[src/rtl/serial_pkg.sv]
// rtl/serial_pkg.sv - shared types and constants for the serial data path
package serial_pkg;

  localparam int DEFAULT_DATA_WIDTH = 8;

  // One-hot so the encoding lines up with the read/transfer controller
  typedef enum logic [3:0] {
    TX_IDLE   = 4'b0001,
    TX_LOADED = 4'b0010,
    TX_SHIFT  = 4'b0100,
    TX_DONE   = 4'b1000
  } tx_state_t;

endpackage

[src/rtl/serial_tx_shifter_if.sv]
// rtl/serial_tx_shifter_if.sv - controller-to-serializer handshake bundle
interface serial_tx_shifter_if import serial_pkg::*; #(
  parameter int DATA_WIDTH = DEFAULT_DATA_WIDTH
);

  logic                  sample_data;
  logic [DATA_WIDTH-1:0] data_in;
  logic                  tx_data;
  logic                  sout;
  logic                  sout_valid;
  logic                  tx_busy;
  logic                  tx_done;

  modport master (
    output sample_data, data_in, tx_data,
    input  sout, sout_valid, tx_busy, tx_done
  );

  modport slave (
    input  sample_data, data_in, tx_data,
    output sout, sout_valid, tx_busy, tx_done
  );

endinterface

[src/rtl/bit_period_counter.sv]
// rtl/bit_period_counter.sv - counts clk cycles per serial bit, ticks at terminal count
module bit_period_counter #(
  parameter int BIT_CYCLES = 1
) (
  input  logic clk,
  input  logic reset,
  input  logic clear,
  input  logic en,
  output logic tick
);

  localparam int CW = $clog2(BIT_CYCLES) + 1;
  localparam logic [CW-1:0] TERM = CW'(BIT_CYCLES - 1);

  logic [CW-1:0] cnt;

  assign tick = en && (cnt == TERM);

  always_ff @(posedge clk or posedge reset) begin
    if (reset) begin
      cnt <= '0;
    end else if (clear || tick) begin
      cnt <= '0;
    end else if (en) begin
      cnt <= cnt + 1'b1;
    end
  end

endmodule

[src/rtl/serial_tx_shifter.sv]
// rtl/serial_tx_shifter.sv - captures a parallel word and shifts it out serially with a done pulse
module serial_tx_shifter import serial_pkg::*; #(
  parameter int DATA_WIDTH = DEFAULT_DATA_WIDTH,
  parameter int BIT_CYCLES = 1,
  parameter int LSB_FIRST  = 1
) (
  input  logic                clk,
  input  logic                reset,
  serial_tx_shifter_if.slave  bus
);

  localparam int BW = $clog2(DATA_WIDTH);
  localparam logic [BW-1:0] LAST = BW'(DATA_WIDTH - 1);

  tx_state_t             state;
  logic [DATA_WIDTH-1:0] hold;
  logic                  loaded;
  logic [BW-1:0]         bit_cnt;
  logic                  sout_r;
  logic                  valid_r;
  logic                  busy_r;
  logic                  done_r;
  logic                  period_tick;

  assign bus.sout       = sout_r;
  assign bus.sout_valid = valid_r;
  assign bus.tx_busy    = busy_r;
  assign bus.tx_done    = done_r;

  function automatic logic [BW-1:0] bit_sel(input logic [BW-1:0] cnt);
    if (LSB_FIRST != 0) return cnt;
    else                return LAST - cnt;
  endfunction

  bit_period_counter #(.BIT_CYCLES(BIT_CYCLES)) u_period (
    .clk   (clk),
    .reset (reset),
    .clear (state != TX_SHIFT),
    .en    (state == TX_SHIFT),
    .tick  (period_tick)
  );

  // Outputs are registered from the next state, so they line up with the state they describe
  always_ff @(posedge clk or posedge reset) begin
    if (reset) begin
      state   <= TX_IDLE;
      hold    <= '0;
      loaded  <= 1'b0;
      bit_cnt <= '0;
      sout_r  <= 1'b0;
      valid_r <= 1'b0;
      busy_r  <= 1'b0;
      done_r  <= 1'b0;
    end else begin
      case (state)
        TX_IDLE: begin
          if (bus.sample_data) begin
            hold   <= bus.data_in;
            loaded <= 1'b1;
            state  <= TX_LOADED;
          end
        end
        TX_LOADED: begin
          if (bus.sample_data) begin
            hold <= bus.data_in;
          end else if (bus.tx_data && loaded) begin
            state   <= TX_SHIFT;
            bit_cnt <= '0;
            sout_r  <= hold[bit_sel('0)];
            valid_r <= 1'b1;
            busy_r  <= 1'b1;
          end
        end
        TX_SHIFT: begin
          if (period_tick) begin
            if (bit_cnt == LAST) begin
              state   <= TX_DONE;
              sout_r  <= 1'b0;
              valid_r <= 1'b0;
              done_r  <= 1'b1;
              loaded  <= 1'b0;
            end else begin
              bit_cnt <= bit_cnt + 1'b1;
              sout_r  <= hold[bit_sel(bit_cnt + 1'b1)];
            end
          end
        end
        TX_DONE: begin
          done_r <= 1'b0;
          busy_r <= 1'b0;
          state  <= TX_IDLE;
        end
        default: begin
          state   <= TX_IDLE;
          sout_r  <= 1'b0;
          valid_r <= 1'b0;
          busy_r  <= 1'b0;
          done_r  <= 1'b0;
        end
      endcase
    end
  end

endmodule

[src/flat_wrapper.sv]
// flat-port wrapper written by rule: the top's interface ports become plain ports
module serial_tx_shifter_flat import serial_pkg::*;
#(
  parameter int DATA_WIDTH = DEFAULT_DATA_WIDTH,
  parameter int BIT_CYCLES = 1,
  parameter int LSB_FIRST  = 1
)
  (clk, reset, bus_sample_data, bus_data_in, bus_tx_data, bus_sout, bus_sout_valid, bus_tx_busy, bus_tx_done);
  serial_tx_shifter_if #(.DATA_WIDTH(DATA_WIDTH)) bus_i ();
  input  logic clk;
  input  logic reset;
  input wire logic [$bits(bus_i.sample_data)-1:0] bus_sample_data;
  input wire logic [$bits(bus_i.data_in)-1:0] bus_data_in;
  input wire logic [$bits(bus_i.tx_data)-1:0] bus_tx_data;
  output wire logic [$bits(bus_i.sout)-1:0] bus_sout;
  output wire logic [$bits(bus_i.sout_valid)-1:0] bus_sout_valid;
  output wire logic [$bits(bus_i.tx_busy)-1:0] bus_tx_busy;
  output wire logic [$bits(bus_i.tx_done)-1:0] bus_tx_done;
  assign bus_i.sample_data = bus_sample_data;
  assign bus_i.data_in = bus_data_in;
  assign bus_i.tx_data = bus_tx_data;
  assign bus_sout = bus_i.sout;
  assign bus_sout_valid = bus_i.sout_valid;
  assign bus_tx_busy = bus_i.tx_busy;
  assign bus_tx_done = bus_i.tx_done;
  serial_tx_shifter #(.DATA_WIDTH(DATA_WIDTH), .BIT_CYCLES(BIT_CYCLES), .LSB_FIRST(LSB_FIRST)) u_core (.clk(clk), .reset(reset), .bus(bus_i));
endmodule
[config.mk]
export PLATFORM = asap7
export DESIGN_NAME = serial_tx_shifter_flat
export DESIGN_NICKNAME = d
export VERILOG_FILES = /design/src/rtl/serial_pkg.sv /design/src/rtl/serial_tx_shifter_if.sv /design/src/rtl/bit_period_counter.sv /design/src/rtl/serial_tx_shifter.sv /design/src/flat_wrapper.sv
export SDC_FILE = /design/constraint.sdc
export NUM_CORES = 1
export LEC_CHECK = 0
export ABC_AREA = 1
export BUFFER_PORTS_ARGS = -buffer_cell BUFx2_ASAP7_75t_R
export CAP_MARGIN = 10
export CELL_PAD_IN_SITES_DETAIL_PLACEMENT = 0
export CELL_PAD_IN_SITES_GLOBAL_PLACEMENT = 1
export CORE_MARGIN = 1.5
export CORE_UTILIZATION = 35
export CORNER = BC
export DETAILED_ROUTE_END_ITERATION = 16
export PLACE_DENSITY = 0.68
export SYNTH_ARGS = -nofsm -noshare
export SYNTH_HDL_FRONTEND = slang
export SYNTH_SLANG_ARGS = --single-unit
[constraint.sdc]
# times in ps, capacitances in fF
create_clock -name clk -period 220 [get_ports clk]
set_clock_uncertainty 10 [all_clocks]
set_input_delay 44 -clock clk [delete_from_list [all_inputs] [get_ports clk]]
set_output_delay 44 -clock clk [all_outputs]
set_load 5 [all_outputs]
==> flow_summary_export.csv, run 1 <==
group,metric,value,unit
setup_path,cp-start-kind,"register",
synthesis,ys_seq_area_share,44.60,%
synthesis,yosys_warnings,1,
detailed_routing,drc,0,
cells_and_area,final_common_cell,"INVx1",
clock_network,clk_pin_slew_worst_paths,27,ps
detailed_routing,final_antenna_net_count,0,
global_routing,grt_max_degree,17,
synthesis,synth.top_cells.by_area,"DFFASRHQNx1, NAND2x1, INVx1",
detailed_routing,drtIter0Drc,23,
setup_path,crit_arrival,204,ps
clock_network,ctsResizeCount,0,
power,p_comb_share,13.1,%
placed_design,hpwl,229.1,µm
setup_path,critPathCaptureType,"register",
cells_and_area,drive_gt1_share,25.45,%
setup_path,crit_required,233,ps
timing,setup_violations,0,
global_routing,grt-ovfl-total,0,
global_routing,grtUsagem4,1.143,%
die,core,46.66,µm²
placed_design,io_buffer_count,15,
die,initial_utilization,36.44,%
clock_network,clk_latency,34,ps
global_routing,use_m3,7.724,%
cells_and_area,antenna_cells,0,
power,p_int,0.0001581,W
timing,finalHoldViolations,0,
min_path,hold_class,"input port to async pin",
timing,drv_slew,0,
cells_and_area,final_nets,178,
detailed_routing,wl_m3,148,µm
timing,fmax,5.223,GHz
timing,worst_pin_slew,59.28,ps
power,leakage,10.69,nW
timing,rsz0062_at_grt,"false",
detailed_routing,post_drt_wl_per_cell,1.288,µm
global_routing,use_m2,7.397,%
clock_network,ctsHoldBuffers,0,
synthesis,synthCells,127,
power,pwr_density_cell,10760,nW/µm²
timing,period_share,87.03,%
global_routing,grt_pass1_vias,1093,
flow_run,maxCapViolCount,0,
power,switching_power,0.00006427,W
synthesis,synth.distinct_cells,22,
global_routing,grt_usage,3.632,%
clock_network,cts_tree,"built",
detailed_routing,m2Wirelength,105,µm
die,die_area,99.38,µm²
detailed_routing,wl_m4,14,µm
clock_network,cts_root_buf,"BUFx2",
synthesis,yosys.area.top_type,"DFFASRHQNx1",
clock_network,clockBufferDepth,2,
power,finalPower,0.0002224,W
die,fp.dieH,9.969,µm
placed_design,place.gp.congestion,0.4838,
power,seq_power_share,49.5,%
synthesis,syn_area_per_cell,0.1339,µm²
timing,relSlewSlack,81.48,%
cells_and_area,syn_to_final_growth,21.61,%
setup_path,crit_path_max_fanout,5,
power,sw_frac_of_total,28.90,%
setup_path,worstSetupPathType,"register to register",
power,clockPowerShare,37.3,%
status,status,"finished, final reports clean",
die,dieWidth,9.969,µm
detailed_routing,drtPass1Iterations,2,
cells_and_area,final_cell_mix,"INVx1, NAND2x1, DFFASRHQNx1, TIEHIx1, BUFx2",
synthesis,synth-seq-cells,20,
detailed_routing,vias,1095,
detailed_routing,viasPerCell,5.093,
detailed_routing,drt-total-wl,277,µm
die,num_rows,25,
synthesis,synth_area,17.00,µm²
power,vdd_ir_drop_max,2.785,mV
timing,period_needed,191.5,ps
clock_network,cts_buffers,3,
clock_network,htreeDepth,1,
global_routing,grt_busiest_layer,"M3",
synthesis,yosysTopAreaCellShare,44.60,%
clock_network,cts.sinks,20,
timing,tns,0,ps
clock_network,postCtsSetupRepairBufs,0,
die,ios,16,
global_routing,grt_pass1_wl,462,µm
-- power groups by stage --
stage	combinational, W	sequential (W)	clock, W
global route	0.0000312	0.000111	0.0000879
detailed placement	0.0000294	0.000113	0
floorplan	0.0000228	0.000113	0
CTS	0.0000295	0.000110	0.0000844
finish	0.0000292	0.000110	0.0000830
global placement	0.0000292	0.000114	0
-- cells in the mapped netlist, drive strengths merged --
master / number
INV: 26
DFFASRHQN: 20
BUF: 4
NAND3: 4
AND3: 4
TIEHI: 1
OR3: 1
AND2: 5
NAND2: 21
AOI22: 2
OA21: 9
XOR2: 1
OR4: 1
AOI21: 4
AO21: 4
OAI21: 7
NOR2: 13
-- cell families after synthesis --
kind of cell	after synthesis	share of synthesized area [%]
buffers and inverters	30	9.434
other	1	0.2573
and+or+nand+nor	49	28.04
AOI/OAI and AO/OA	26	16.72
xor gates and xnor gates	1	0.9434
DFF	20	44.60
-- worst paths after layout --
path | cells past startpoint | slack, ps | to | startpoint
max reg2reg | 8 | 29 | u_core.bus.sout | u_core.state[2]
min reg2reg | 1 | 28 | u_core.bit_cnt[2] | u_core.bit_cnt[2]
min in group clk | 2 | 10 | u_core.hold[6] | bus_data_in[6]
min | 2 | 6 | u_core.bus.sout | reset
max in group asynchronous | 3 | 145 | u_core.bit_cnt[1] | reset
max | 8 | 29 | u_core.bus.sout | u_core.state[2]
-- final cells by class --
class	count	area (µm²)
Tie cell	20	0.8748
Multi-Input combinational cell	76	7.771
Sequential cell	20	7.582
Inverter	26	1.152
Tap cell	50	1.458
Clock buffer	4	0.3937
Timing Repair Buffer	19	1.443
Fill cell	252	25.98
-- registers in the layout, indices dropped and copies added (netlist names) --
name	cells
u_core.bus.sout_valid	1
u_core.loaded	1
u_core.bus.tx_done	1
u_core.bus.sout	1
u_core.bit_cnt	3
u_core.state	4
u_core.bus.tx_busy	1
u_core.hold	8
-- worst max-delay path, stage by stage, from the launching register on --
cell	delay (ps)
DFFASRHQNx1	56
NAND2x2	10
INVx2	7
AND3x1	28
BUFx3	21
NOR2x1	12
NAND2x1	15
NOR2x1	11
AOI21x1	9
-- metal layers --
layer,part of all wire (%),up-vias
M3,53,35
M4,5.1,12
M2,38,604
M7,0,-
M1,-,444
M6,0,0
M5,2.5,0
-- through the flow --
step                utilization (%)  worst slack (ps)  cells  area, µm²  hold slack [ps]
global route                  44.31             20.42    215      20.67            7.352
detailed placement            43.47             31.75    211      20.28            27.96
global placement              43.47             34.07    211      20.28            27.74
floorplan                         -             27.49    146      17.83            26.90
CTS                           44.31             27.70    215      20.67            7.180
finish                        44.31             28.54    215      20.67            6.218
Note: power is estimated with default switching activity, not from simulation.
==> run 2, diff against run 1 <==
--- a/config.mk
+++ b/config.mk
@@ -6,7 +6,6 @@
 export NUM_CORES = 1
 export LEC_CHECK = 0
 export ABC_AREA = 1
-export BUFFER_PORTS_ARGS = -buffer_cell BUFx2_ASAP7_75t_R
 export CAP_MARGIN = 10
 export CELL_PAD_IN_SITES_DETAIL_PLACEMENT = 0
 export CELL_PAD_IN_SITES_GLOBAL_PLACEMENT = 1
@@ -14,7 +13,8 @@
 export CORE_UTILIZATION = 35
 export CORNER = BC
 export DETAILED_ROUTE_END_ITERATION = 16
-export PLACE_DENSITY = 0.68
+export DONT_BUFFER_PORTS = 1
+export PLACE_DENSITY = 0.64
 export SYNTH_ARGS = -nofsm -noshare
 export SYNTH_HDL_FRONTEND = slang
 export SYNTH_SLANG_ARGS = --single-unit
==> run 2 against run 1 <==
Compared with the run above: clock power rose by 0.6%; largest cell class unchanged; first-iteration DRC count fell by 13%; maximum frequency rose by 1.0%; register-to-register slack improved by 2 ps; critical path depth fell by 2; utilization fell by 0.78 points.
==> flow_summary_export.csv, run 2 (synthesized netlist as in run 1, its figures left out) <==
group,metric,value,unit
status,status,"finished, final reports clean",
setup_path,critPathMaxStageDelay,67,ps
die,die_area,99.38,µm²
cells_and_area,post-route-util,43.53,%
cells_and_area,largest_reg_flops,8,
timing,fmax,5.277,GHz
setup_path,worstPathCellList,"NOR2x2, NAND2x1, NAND2x1, AND2x2, NOR2x2, OAI21x1",
cells_and_area,final_cell_mix,"INVx1, NAND2x1, DFFASRHQNx1, TIEHIx1, BUFx2",
placed_design,hpwl,223.2,µm
detailed_routing,drtPass1Iterations,2,
setup_path,cp_top_family,"simple AND/OR/NAND/NOR gates",
setup_path,crit_buf_inv,0,
setup_path,crit-reg2reg-launch,"u_core.bit_cnt[0]",
detailed_routing,drt-total-wl,279,µm
timing,rsz0062_at_grt,"false",
timing,tns,0,ps
cells_and_area,largest-register,"u_core.hold",
min_path,hold_class,"input port to register",
clock_network,cts_buffers,3,
power,p_int,0.0001578,W
clock_network,clk_latency,35,ps
setup_path,path_depth,6,
timing,setup_violations,0,
timing,period_needed,189.5,ps
power,p_comb_share,12.8,%
setup_path,crit_arrival,204,ps
power,switching_power,0.00006423,W
clock_network,ctsResizeCount,0,
detailed_routing,viasPerCell,5.024,
timing,finalWorstSetupSlack,30.49,ps
setup_path,cp-start-kind,"register",
timing,relSlewSlack,75.00,%
cells_and_area,final_nets,173,
die,fp.dieH,9.969,µm
power,leakage,10.34,nW
setup_path,crit_required,235,ps
placed_design,dp.cells,196,
global_routing,grt-ovfl-total,0,
global_routing,grt_pass1_wl,470,µm
setup_path,r2r_end,"u_core.bit_cnt[1]",
detailed_routing,vias,1055,
setup_path,crit_path_end,"u_core.bit_cnt[1]",
power,seq_power_share,49.6,%
flow_run,maxCapViolCount,0,
power,pwr_density_cell,10930,nW/µm²
cells_and_area,drive_gt1_share,23.13,%
die,core,46.66,µm²
setup_path,r2r_slack,30,ps
placed_design,pre_cts_slack,31.86,ps
die,initial_utilization,36.44,%
cells_and_area,stdcell_count,210,
timing,drv_slew,0,
timing,period_share,86.14,%
clock_network,htreeDepth,1,
clock_network,clk_pin_slew_worst_paths,27,ps
setup_path,worst_r2r_path_depth,6,
die,dieWidth,9.969,µm
cells_and_area,final_common_cell,"INVx1",
setup_path,critPathCaptureType,"register",
setup_path,startpoint,"u_core.bit_cnt[0]",
die,num_rows,25,
clock_network,cts_root_buf,"BUFx2",
detailed_routing,drtIter0Drc,20,
clock_network,cts_tree,"built",
setup_path,crit_path_max_fanout,6,
die,ios,16,
cells_and_area,reg_top3,"u_core.hold (8), u_core.state (4), u_core.bit_cnt (3)",
global_routing,grt_pass1_vias,1016,
power,sw_frac_of_total,28.92,%
placed_design,io_buffer_count,0,
detailed_routing,drc,0,
detailed_routing,final_antenna_net_count,0,
timing,worst_pin_slew,79.99,ps
timing,finalHoldViolations,0,
setup_path,worstSetupPathType,"register to register",
setup_path,crit_slowest_cell,"DFFASRHQNx1",
global_routing,grt_usage,3.768,%
global_routing,grt_max_degree,17,
timing,fin_hold_ws,4.205,ps
cells_and_area,antenna_cells,0,
cells_and_area,syn_to_final_growth,19.47,%
power,vdd_ir_drop_max,2.550,mV
power,clockPowerShare,37.6,%
detailed_routing,post_drt_wl_per_cell,1.329,µm
clock_network,clockBufferDepth,2,
placed_design,place.gp.congestion,0.4965,
clock_network,cts.sinks,20,
## run 2: cell types whose count changed in the layout (fill, tap and decap cells not counted), sizes merged
cell,delta
BUF,-5
## run 2: power by group through the flow
| stage | Sequential [W] | Combinational [W] | Clock [W] |
|---|---|---|---|
| 2_1_floorplan | 0.000113 | 0.0000228 | 0 |
| 3_3_place_gp | 0.000114 | 0.0000243 | 0 |
| 3_5_place_dp | 0.000113 | 0.0000245 | 0 |
| 4_1_cts | 0.000110 | 0.0000286 | 0.0000843 |
| 5_1_grt | 0.000111 | 0.0000301 | 0.0000892 |
| 6_report | 0.000110 | 0.0000284 | 0.0000835 |
## run 2: final cells by class
| cell class | instances | area (µm²) |
|---|---|---|
| fillers | 260 | 26.35 |
| multi-input cells | 76 | 7.771 |
| flip-flops and latches | 20 | 7.582 |
| well taps | 50 | 1.458 |
| inverters | 26 | 1.152 |
| repair buffers | 14 | 1.079 |
| tie cells | 20 | 0.8748 |
| clock buffers | 4 | 0.3937 |
## run 2: through the flow
stage | total power, W | cell area, µm²
after floorplan | 0.0001360 | 17.83
after global placement | 0.0001378 | 19.19
after detailed placement | 0.0001380 | 19.19
after CTS | 0.0002231 | 20.31
after global routing | 0.0002299 | 20.31
final | 0.0002221 | 20.31
## run 2: per-layer routing
metal  wire length [µm]  up-vias  track usage, %
M1                    -      434               -
M2                  116      579           8.532
M3                  132       29           7.036
M4                   16       13           1.347
M5                   13        0           1.479
M6                    0        0               0
M7                    0        -               0
## run 2: timing repair
item | 4_1_cts | 5_1_grt
hold buffers | 10 | 0
hold endpoints to repair | 11 | 0
setup buffers | 0 | 0
## run 2: how the worst min path moves through the flow
stage,endpoint,cells past startpoint,slack (ps),start
after floorplan,u_core.bit_cnt[2],1,27,u_core.bit_cnt[2]
after global placement,u_core.bit_cnt[2],1,28,u_core.bit_cnt[2]
after detailed placement,u_core.bit_cnt[2],1,29,u_core.bit_cnt[2]
after CTS,u_core.state[0],2,3,bus_sample_data
after global routing,u_core.state[0],2,2,bus_sample_data
final,u_core.state[0],2,4,bus_sample_data
## run 2: worst register-to-register path: stages (launching register included)
cell	delay (ps)
DFFASRHQNx1	67
NOR2x2	19
NAND2x1	15
NAND2x1	23
AND2x2	23
NOR2x2	11
OAI21x1	10
==> run 3, diff against run 2 <==
--- a/config.mk
+++ b/config.mk
@@ -9,7 +9,6 @@
 export CAP_MARGIN = 10
 export CELL_PAD_IN_SITES_DETAIL_PLACEMENT = 0
 export CELL_PAD_IN_SITES_GLOBAL_PLACEMENT = 1
-export CORE_MARGIN = 1.5
 export CORE_UTILIZATION = 35
 export CORNER = BC
 export DETAILED_ROUTE_END_ITERATION = 16
==> run 3 against run 2 <==
Compared with the run above: combinational power is essentially flat; largest power group unchanged; non-clock buffer count did not move; critical endpoint unchanged; critical path depth did not move; design area stayed put; flip-flop and latch count stayed put; utilization unchanged; via count decreased by 0.28%.
==> flow_summary_export.csv, run 3 (synthesized netlist as in run 1, its figures left out) <==
group,metric,value,unit
status,status,"finished, final reports clean",
detailed_routing,drt-total-wl,254,µm
global_routing,grt_pass1_wl,430,µm
detailed_routing,vias,1052,
die,core,46.66,µm²
cells_and_area,antenna_cells,0,
global_routing,grt-ovfl-total,0,
setup_path,startpoint,"u_core.bit_cnt[0]",
setup_path,worstPathCellList,"NOR2x2, NAND2x1, NAND2x1, AND2x2, NOR2x2, OAI21x1",
detailed_routing,drtPass1Iterations,2,
flow_run,maxCapViolCount,0,
cells_and_area,regArea,7.582,µm²
setup_path,path_depth,6,
cells_and_area,reg_top3,"u_core.hold (8), u_core.state (4), u_core.bit_cnt (3)",
detailed_routing,m2Wirelength,101,µm
detailed_routing,final_antenna_net_count,0,
clock_network,htreeDepth,1,
setup_path,crit_arrival,203,ps
clock_network,cts_root_buf,"BUFx2",
timing,setup_violations,0,
setup_path,cp-start-kind,"register",
die,dieWidth,8.969,µm
setup_path,crit_path_max_fanout,6,
timing,period_needed,189.2,ps
setup_path,crit_slowest_cell,"DFFASRHQNx1",
detailed_routing,wl_m4,17,µm
die,fp.dieH,8.969,µm
global_routing,grt_pass1_vias,1034,
timing,drv_slew,0,
setup_path,critPathMaxStageDelay,67,ps
setup_path,worst_r2r_path_depth,6,
setup_path,cp_top_family,"simple AND/OR/NAND/NOR gates",
placed_design,io_buffer_count,0,
timing,worst_pin_slew,76.38,ps
setup_path,crit_path_end,"u_core.bit_cnt[1]",
global_routing,grt_usage,4.370,%
die,die_area,80.44,µm²
clock_network,clockBufferDepth,2,
setup_path,critPathCaptureType,"register",
cells_and_area,largest-register,"u_core.hold",
setup_path,crit_buf_inv,0,
timing,period_share,86.02,%
placed_design,pre_cts_slack,31.88,ps
placed_design,place.gp.congestion,0.5016,
detailed_routing,wl_m3,122,µm
cells_and_area,drive_gt1_share,23.13,%
cells_and_area,final_nets,173,
clock_network,cts_tree,"built",
detailed_routing,post_drt_wl_per_cell,1.210,µm
die,ios,16,
setup_path,worstSetupPathType,"register to register",
cells_and_area,fillCellCount,274,
setup_path,r2r_end,"u_core.bit_cnt[1]",
cells_and_area,largest_reg_flops,8,
cells_and_area,multiInputGateArea,7.771,µm²
timing,relSlewSlack,76.13,%
die,initial_utilization,36.44,%
min_path,hold_start,"bus_sample_data",
power,pwr_density_cell,10790,nW/µm²
setup_path,crit_required,234,ps
timing,tns,0,ps
min_path,hold_class,"input port to register",
detailed_routing,viasPerCell,5.010,
timing,rsz0062_at_grt,"false",
detailed_routing,drtIter0Drc,2,
clock_network,clk_latency,34,ps
timing,finalWorstSetupSlack,30.75,ps
global_routing,grt_max_degree,17,
clock_network,clk_pin_slew_worst_paths,25,ps
cells_and_area,syn_to_final_growth,19.47,%
detailed_routing,drc,0,
die,num_rows,25,
power,finalPower,0.0002191,W
placed_design,hpwl,207.2,µm
timing,fmax,5.284,GHz
clock_network,cts_buffers,3,
cells_and_area,final_common_cell,"INVx1",
power,vdd_ir_drop_max,2.533,mV
setup_path,r2r_slack,31,ps
clock_network,cts.sinks,20,
cells_and_area,final_cell_mix,"INVx1, NAND2x1, DFFASRHQNx1, TIEHIx1, BUFx2",
cells_and_area,post-route-util,43.53,%
timing,finalHoldViolations,0,
power,leakage,10.34,nW
setup_path,crit-reg2reg-launch,"u_core.bit_cnt[0]",
-- run 3: cell counts in the layout (fill, tap and decap cells not counted) --
Identical to the previous run, type by type.
-- run 3: where the power goes --
part	switching [W]	total [W]	internal (W)
Sequential	0.00000387	0.000110	0.000106
Clock	0.0000418	0.0000808	0.0000390
Combinational	0.0000157	0.0000283	0.0000126
Total	0.0000614	0.000219	0.000158
-- run 3: cell type report --
class	instances	area share, %
Clock buffer	4	1.938
Inverter	26	5.671
Multi-Input combinational cell	76	38.26
Tap cell	50	7.179
Timing Repair Buffer	14	5.312
Sequential cell	20	37.33
Tie cell	20	4.307
-- run 3: what timing repair did --
action / in CTS / in global routing
setup buffers: 0 / 0
resized for setup: 0 / 0
hold buffers: 10 / 0
hold endpoints to repair: 12 / 0
-- run 3: worst min-delay path by stage --
stage                              to  cells after the start  slack [ps]
floorplan           u_core.bit_cnt[2]                      1          27
detailed placement  u_core.bit_cnt[2]                      1          29
global route          u_core.state[0]                      2           3
finish                u_core.state[0]                      2           4
CTS                   u_core.state[0]                      2           3
global placement    u_core.bit_cnt[2]                      1          28
-- run 3: through the flow --
step / instances / hold WS [ps] / cell area, µm²
after CTS: 210 / 2.893 / 20.31
after floorplan: 146 / 26.90 / 17.83
after global placement: 196 / 28.42 / 19.19
after global routing: 210 / 2.631 / 20.31
after detailed placement: 196 / 28.56 / 19.19
final: 210 / 4.470 / 20.31
-- run 3: layer usage --
layer / GRT usage, % / part of all wire (%) / vias to the layer above
M7: 0 / 0 / -
M6: 0 / 0 / 0
M5: 2.033 / 4.7 / 0
M4: 1.522 / 6.7 / 13
M3: 8.918 / 48 / 38
M2: 8.840 / 40 / 567
M1: - / - / 434
